`config.mk`:
```
export PLATFORM = ihp-sg13g2
export DESIGN_NAME = bpsk_link_sequencer
export DESIGN_NICKNAME = d
export VERILOG_FILES = /design/src/rtl/bpsk_link_sequencer.sv
export SDC_FILE = /design/constraint.sdc
export NUM_CORES = 1
export LEC_CHECK = 0
export ABC_AREA = 1
export BUFFER_PORTS_ARGS = -buffer_cell sg13g2_buf_2
export CORE_MARGIN = 24
export CORE_UTILIZATION = 57
export DETAILED_ROUTE_END_ITERATION = 6
export HOLD_SLACK_MARGIN = 0.02
export PLACE_DENSITY = 0.93
export REMOVE_ABC_BUFFERS = 1
export SYNTH_ARGS = -nofsm -noshare
export SYNTH_HDL_FRONTEND = slang
export SYNTH_SLANG_ARGS = --single-unit
```
`constraint.sdc`:
```
create_clock -name clock -period 2.7 [get_ports clock]
set_input_delay 0.27 -clock clock [delete_from_list [all_inputs] [get_ports clock]]
set_output_delay 0.27 -clock clock [all_outputs]
set_load 0.02 [all_outputs]
```
`src/rtl/bpsk_link_sequencer.sv`:
```
// rtl/bpsk_link_sequencer.sv - symbol/sample strobe generator and BER measurement sequencer
module bpsk_link_sequencer #(
  parameter int OS     = 4,
  parameter int NB_CNT = 16,
  parameter int NB_PH  = 2
) (
  input  logic              clock,
  input  logic              i_reset,
  input  logic              i_enable,
  input  logic              i_start,
  input  logic              i_stop,
  input  logic [NB_PH-1:0]  i_phase,
  input  logic [NB_CNT-1:0] i_flush_len,
  input  logic [NB_CNT-1:0] i_meas_len,
  output logic              o_valid,
  output logic              o_sample_strobe,
  output logic              o_ber_clear,
  output logic              o_ber_enable,
  output logic              o_done,
  output logic              o_busy,
  output logic [1:0]        o_state,
  output logic [NB_CNT-1:0] o_sym_count
);

  typedef enum logic [1:0] {
    IDLE    = 2'd0,
    FLUSH   = 2'd1,
    MEASURE = 2'd2,
    DONE    = 2'd3
  } state_t;

  localparam logic [NB_PH-1:0] CNT_LAST = NB_PH'(OS - 1);

  state_t            state, next_state;
  logic [NB_PH-1:0]  cnt;
  logic [NB_CNT-1:0] flush_len, meas_len, sym_count, sym_next;
  logic              run, tick, enter_flush, leave_flush;
  logic              valid_d, strobe_d, clear_d, ber_en_d, done_d, busy_d;

  assign run         = ((state == FLUSH) || (state == MEASURE)) && i_enable;
  assign tick        = run && (cnt == CNT_LAST);
  assign sym_next    = sym_count + NB_CNT'(1);
  assign enter_flush = !i_stop && (next_state == FLUSH) && (state != FLUSH);
  assign leave_flush = !i_stop && (state == FLUSH) && (next_state == MEASURE);

  always_ff @(posedge clock or negedge i_reset) begin
    if (!i_reset) state <= IDLE;
    else          state <= next_state;
  end

  always_comb begin
    next_state = state;
    if (i_stop) begin
      next_state = IDLE;
    end else begin
      case (state)
        IDLE, DONE: if (i_start && i_enable) next_state = FLUSH;
        FLUSH: begin
          if ((flush_len == '0 && i_enable) || (tick && sym_next == flush_len))
            next_state = MEASURE;
        end
        MEASURE: begin
          // meas_len of zero means free-running; only i_stop leaves
          if (tick && meas_len != '0 && sym_next == meas_len)
            next_state = DONE;
        end
        default: next_state = IDLE;
      endcase
    end
  end

  always_comb begin
    valid_d  = tick && !i_stop;
    strobe_d = run && (cnt == i_phase) && !i_stop;
    clear_d  = enter_flush;
    ber_en_d = (state == MEASURE) && !i_stop;
    done_d   = (state == MEASURE) && (next_state == DONE);
    busy_d   = (next_state == FLUSH) || (next_state == MEASURE);
  end

  always_ff @(posedge clock or negedge i_reset) begin
    if (!i_reset) begin
      cnt       <= '0;
      sym_count <= '0;
      flush_len <= '0;
      meas_len  <= '0;
    end else begin
      if (i_stop || next_state == IDLE || enter_flush)
        cnt <= '0;
      else if (run)
        cnt <= (cnt == CNT_LAST) ? '0 : cnt + NB_PH'(1);

      if (i_stop || enter_flush || leave_flush)
        sym_count <= '0;
      else if (tick)
        sym_count <= sym_next;

      if (enter_flush) begin
        flush_len <= i_flush_len;
        meas_len  <= i_meas_len;
      end
    end
  end

  always_ff @(posedge clock or negedge i_reset) begin
    if (!i_reset) begin
      o_valid         <= 1'b0;
      o_sample_strobe <= 1'b0;
      o_ber_clear     <= 1'b0;
      o_ber_enable    <= 1'b0;
      o_done          <= 1'b0;
      o_busy          <= 1'b0;
    end else begin
      o_valid         <= valid_d;
      o_sample_strobe <= strobe_d;
      o_ber_clear     <= clear_d;
      o_ber_enable    <= ber_en_d;
      o_done          <= done_d;
      o_busy          <= busy_d;
    end
  end

  assign o_state     = state;
  assign o_sym_count = sym_count;

endmodule
```
# Word level (Yosys, flattened, before mapping)
# Cells that the tools add are included.
# totals
in_bits	39
out_inout_bits	24
ff_bits	58
word_cells	65
# classes
eq_ne	11
reduce_logical	31
n_mux	10
addsub	2
# op_table
op	n
16-bit == test	2
16-bit 2-to-1 mux	2
16-bit by 1-bit adder with 16-bit output, second input constant	1
1-bit logical AND	16
16-bit zero test	1
16-bit nonzero test	1
2-bit 2-to-1 mux	7
2-bit == test, second input constant	5
1-bit logical OR	7
2-bit case mux with 3 select lines	1
2-bit by 1-bit == test with 1-bit output, second input constant	2
2-bit zero test	2
2-bit nonzero test	2
2-bit by 1-bit adder with 2-bit output, second input constant	1
2-bit == test	1
2-bit by 1-bit inequality test with 1-bit output, second input constant	1
2-bit OR reduction	1
1-bit zero test	1

# Logic depth before layout (Yosys ltp)
# logic_depth
ltp_word	15
ltp_mapped	23
ltp_nobuf	20

# Least setup slack after synthesis
# OpenSTA, ideal clock, no wires.
# synth_path
path_kind	register to register
start	register sym_count[0] (netlist: o_sym_count[0])
end	register sym_count[10] (netlist: o_sym_count[10])
slack_ps	369
setup_time_ps	123
path_stages_with_launch	20
arrival_time_ps	2207
required_time_ps	2577
n_path_buf	2
cell_sequence	dfrbpq_1 buf_8 nand2_2 nor3_2 nand4_1 nor3_2 nand4_1 nor3_1 nand3_1 nand2_2 nand2_1 nand2_1 nand3_1 nand2_1 nand2_1 nand2b_1 nand2_1 nor3_2 buf_2 nor3_1
# synth_via
elab_chain_cells	13
word_cells_on_any_way	20
# synth_rtl
item	line	rtl
from (decl)	36	logic [NB_CNT-1:0] flush_len, meas_len, sym_count, sym_next;
from (signal assigned)	96	sym_count <= sym_next;
16-bit by 1-bit adder with 16-bit output *	42	assign sym_next = sym_count + NB_CNT'(1);
16-bit == test	59	if ((flush_len == '0 && i_enable) || (tick && sym_next == flush_len))
1-bit logical AND	59	
1-bit logical OR	59	
2-bit 2-to-1 mux	59	
2-bit case mux with 3 select lines	56	case (state)
2-bit 2-to-1 mux	53	if (i_stop) begin
2-bit by 1-bit == test with 1-bit output	43	assign enter_flush = !i_stop && (next_state == FLUSH) && (state != FLUSH);
1-bit logical AND (2 in series)	43	
1-bit logical OR (2 in series)	93	if (i_stop || enter_flush || leave_flush)
16-bit 2-to-1 mux or 2-bit nonzero test (tied branches)	n/a	
# Every way passes the cells marked *; elsewhere a longest branch is shown, timed or not. The select of a mux whose other input is x is not followed.
# A chain may end at the register's enable or synchronous reset.

# Worst setup path after layout
# layout_path
start	register sym_count[0] (netlist: o_sym_count[0])
end	register meas_len[7]
# layout_via
elab_chain_cells	10
word_cells_on_any_way	13
# layout_rtl
item	line	rtl
16-bit by 1-bit adder with 16-bit output *	42	
16-bit == test	59	
1-bit logical AND	59	
1-bit logical OR	59	
2-bit 2-to-1 mux	59	
2-bit case mux with 3 select lines *	56	
2-bit 2-to-1 mux *	53	
2-bit by 1-bit == test with 1-bit output *	43	
1-bit logical AND * (2 in series)	43	
to (signal assigned)	100	meas_len <= i_meas_len;
to (decl)	36	
# Every way passes the cells marked *; elsewhere a longest branch is shown, timed or not.

==> results_dict.tcl <==
set metrics [dict create \
    cp_slowest_stage_delay_ns 0.22 \
    wl_metal2_um 7310 \
    cp_max_fo 8 \
    die_w_um 151 \
    cpMostUsedCell "nand2_1" \
    cts_tree "done" \
    grt_pass1_vias 3119 \
    antenna_found_initial 0 \
    drt-total-wl_um 13700 \
    cts.sinks 58 \
    path_clk_slew_ns 0.03 \
    criticalPathCategory "register to register" \
    port_buffers 62 \
    grt_overflow 0 \
    post-synth-top-count-cell "nand2_1" \
    cts_root_buf "buf_4" \
    ir_drop_mv 4.43 \
    setup_ws_ns 0.145 \
    drc 0 \
    drtIter0Drc 469 \
    wl_metal3_um 5240 \
    maxSlewHeadroom_pct 90.7 \
    diodes 0 \
    critPathArrivalTime_ns 2.76 \
    fin_nets 579 \
    grt_use_total_pct 8.33 \
    start_util_pct 59.8 \
    cp-start-kind "register" \
    grt_first_pass_wirelength_um 20600 \
    tightest_slew_ns 0.234 \
    fin_area_um2 7280 \
    seq_area_frac_synth_pct 47.3 \
    end_kind "register" \
    taps 0 \
    synth_cell_types 25 \
    ios 63 \
    synth_top_area_share_pct 47.3 \
    outcome "complete, but fails checks" \
    wire_per_inst_um 25.1 \
    ys_top_cells_by_count "nand2_1, dfrbpq_1, nor2_1, inv_1, a21oi_1" \
    hold_path.class "primary input to register" \
    synthCells 427 \
    first_pass_iters 5 \
    final-setup-viol-count 0 \
    synthFlopType "dfrbpq_1" \
    grt_max_degree 17 \
    clock_path_buffers 2 \
    pre_cts_ws_ns -0.0179 \
    dr_wl_metal4_um 1080 \
    period_needed_ns 2.55 \
    clk_latency_ns 0.33 \
    power_mw 2.50 \
    num_vias 3339 \
    place_inst 506 \
    skew_ns 0.00518 \
    fanout_violations 1 \
    syn-cell-area_um2 6010 \
    violations "fanout limit" \
    placed_area_um2 6660 \
    numCtsBuffers 17 \
    core.rowCount 26 \
    die_y_um 151 \
    die-area_um2 22700 \
    drv_cap 0 \
    detail-route-antenna-nets 0 \
    ctsHoldBuffers 0 \
    yosys_warnings 1 \
    synth.largest_area_cell "dfrbpq_1" \
    drive_above_1_share_pct 19.9 \
    post-route-period-util_pct 94.6 \
    post-dp-hpwl_um 10700 \
    synth_area_leaders "dfrbpq_1, nand2_1, nor2_1, xnor2_1, a21oi_1" \
    max_freq_mhz 391 \
    tns_ns 0 \
    avgViaCountPerCell 6.14 \
    cp.required_ns 2.90 \
    final_cell_count_no_fill 544 \
    coreArea_um2 10000 \
    p_per_area_nw_per_um2 343 \
    ys_ff_latch 58 \
    gp_congestion 0.490 \
    drv_slew 0 \
    crit_path_top_delay_cell "dfrbpq_2" \
    area_growth_pct 21.2 \
    leakagePower_nw 217 \
    htree_levels 4 \
    syn_avg_cell_area_um2 14.1 \
    hold_viol_final 0 \
]
## flip-flops by register name, summed over array words and instances, names as in the netlist
register         count
cnt                  2
o_done               1
o_sym_count         16
flush_len           16
meas_len            16
o_sample_strobe      1
o_ber_clear          1
o_state              2
o_busy               1
o_valid              1
o_ber_enable         1
## what timing repair did
item | in CTS | in global routing
endpoints found under the hold margin | 0 | 0
pin swaps | 1 | 8
setup buffers | 2 | 13
gates resized for setup | 2 | 18
endpoints found under the setup margin | 29 | 48
## per-stage QoR
step,util (%),hold slack (ns)
floorplan,-,0.288
finish,72.5,0.117
global route,72.5,0.0747
CTS,70.9,0.0955
detailed placement,66.3,0.315
global placement,66.3,0.305
## placed cells by master (no fill, tap or decap), drive strengths merged
cell and instances:
a21oi 40, a221oi 1, and2 1, and4 2
buf 124, dfrbpq 58, inv 62, nand2 71
nand2b 8, nand3 21, nand4 13, nor2 59
nor2b 6, nor3 28, nor4 4, o21ai 16
xnor2 27, xor2 3
## worst max-delay path: cells and delay by family, from the launching register on
| family | cells | cell delay [ns] |
|---|---|---|
| buffers and inverters | 6 | 0.65 |
| AND/OR/NAND/NOR | 18 | 1.47 |
| AO/OA/AOI/OAI | 1 | 0.08 |
| flip-flops | 1 | 0.22 |
## final timing paths
path	to	cells past startpoint	start	slack [ns]
min in group asynchronous	o_sym_count[14]$_DFFE_PN0P_	1	i_reset	0.19
max in group asynchronous	o_sym_count[6]$_DFFE_PN0P_	3	i_reset	1.97
worst min register to register	flush_len[9]$_DFFE_PN0P_	2	flush_len[9]$_DFFE_PN0P_	0.32
worst max-delay path	meas_len[7]$_DFFE_PN0P_	25	o_sym_count[0]$_DFFE_PN0P_	0.15
worst max register to register	meas_len[7]$_DFFE_PN0P_	25	o_sym_count[0]$_DFFE_PN0P_	0.15
worst min-delay path	meas_len[8]$_DFFE_PN0P_	3	i_meas_len[8]	0.12
## metal layers
| layer | global-route usage, % | vias up | share of wire (%) |
|---|---|---|---|
| Metal4 | 0.494 | 5 | 7.9 |
| Metal5 | 0 | - | 0.17 |
| Metal3 | 11.5 | 185 | 38 |
| Metal2 | 22.7 | 1497 | 54 |
| Metal1 | - | 1652 | - |
## cell families after synthesis
family,count (synthesis),synth area share (%)
and+or+nand+nor,213,29.5
xor gates and xnor gates,30,7.24
DFF,58,47.3
AOI/OAI and AO/OA,57,8.78
buffers and inverters,69,7.21
## power by group
part           internal (mW)  switching [mW]
clock network          0.452           0.253
registers               1.36          0.0715
logic                  0.140           0.217
total                   1.95           0.542
## final cells by class
cell class | count | area, um^2
Clock buffer | 17 | 392
Clock inverter | 6 | 32.7
Fill cell | 466 | 2760
Inverter | 56 | 307
Multi-Input combinational cell | 300 | 2780
Sequential cell | 58 | 2850
Timing Repair Buffer | 107 | 924
No activity file was read; power rests on OpenSTA's default activity.
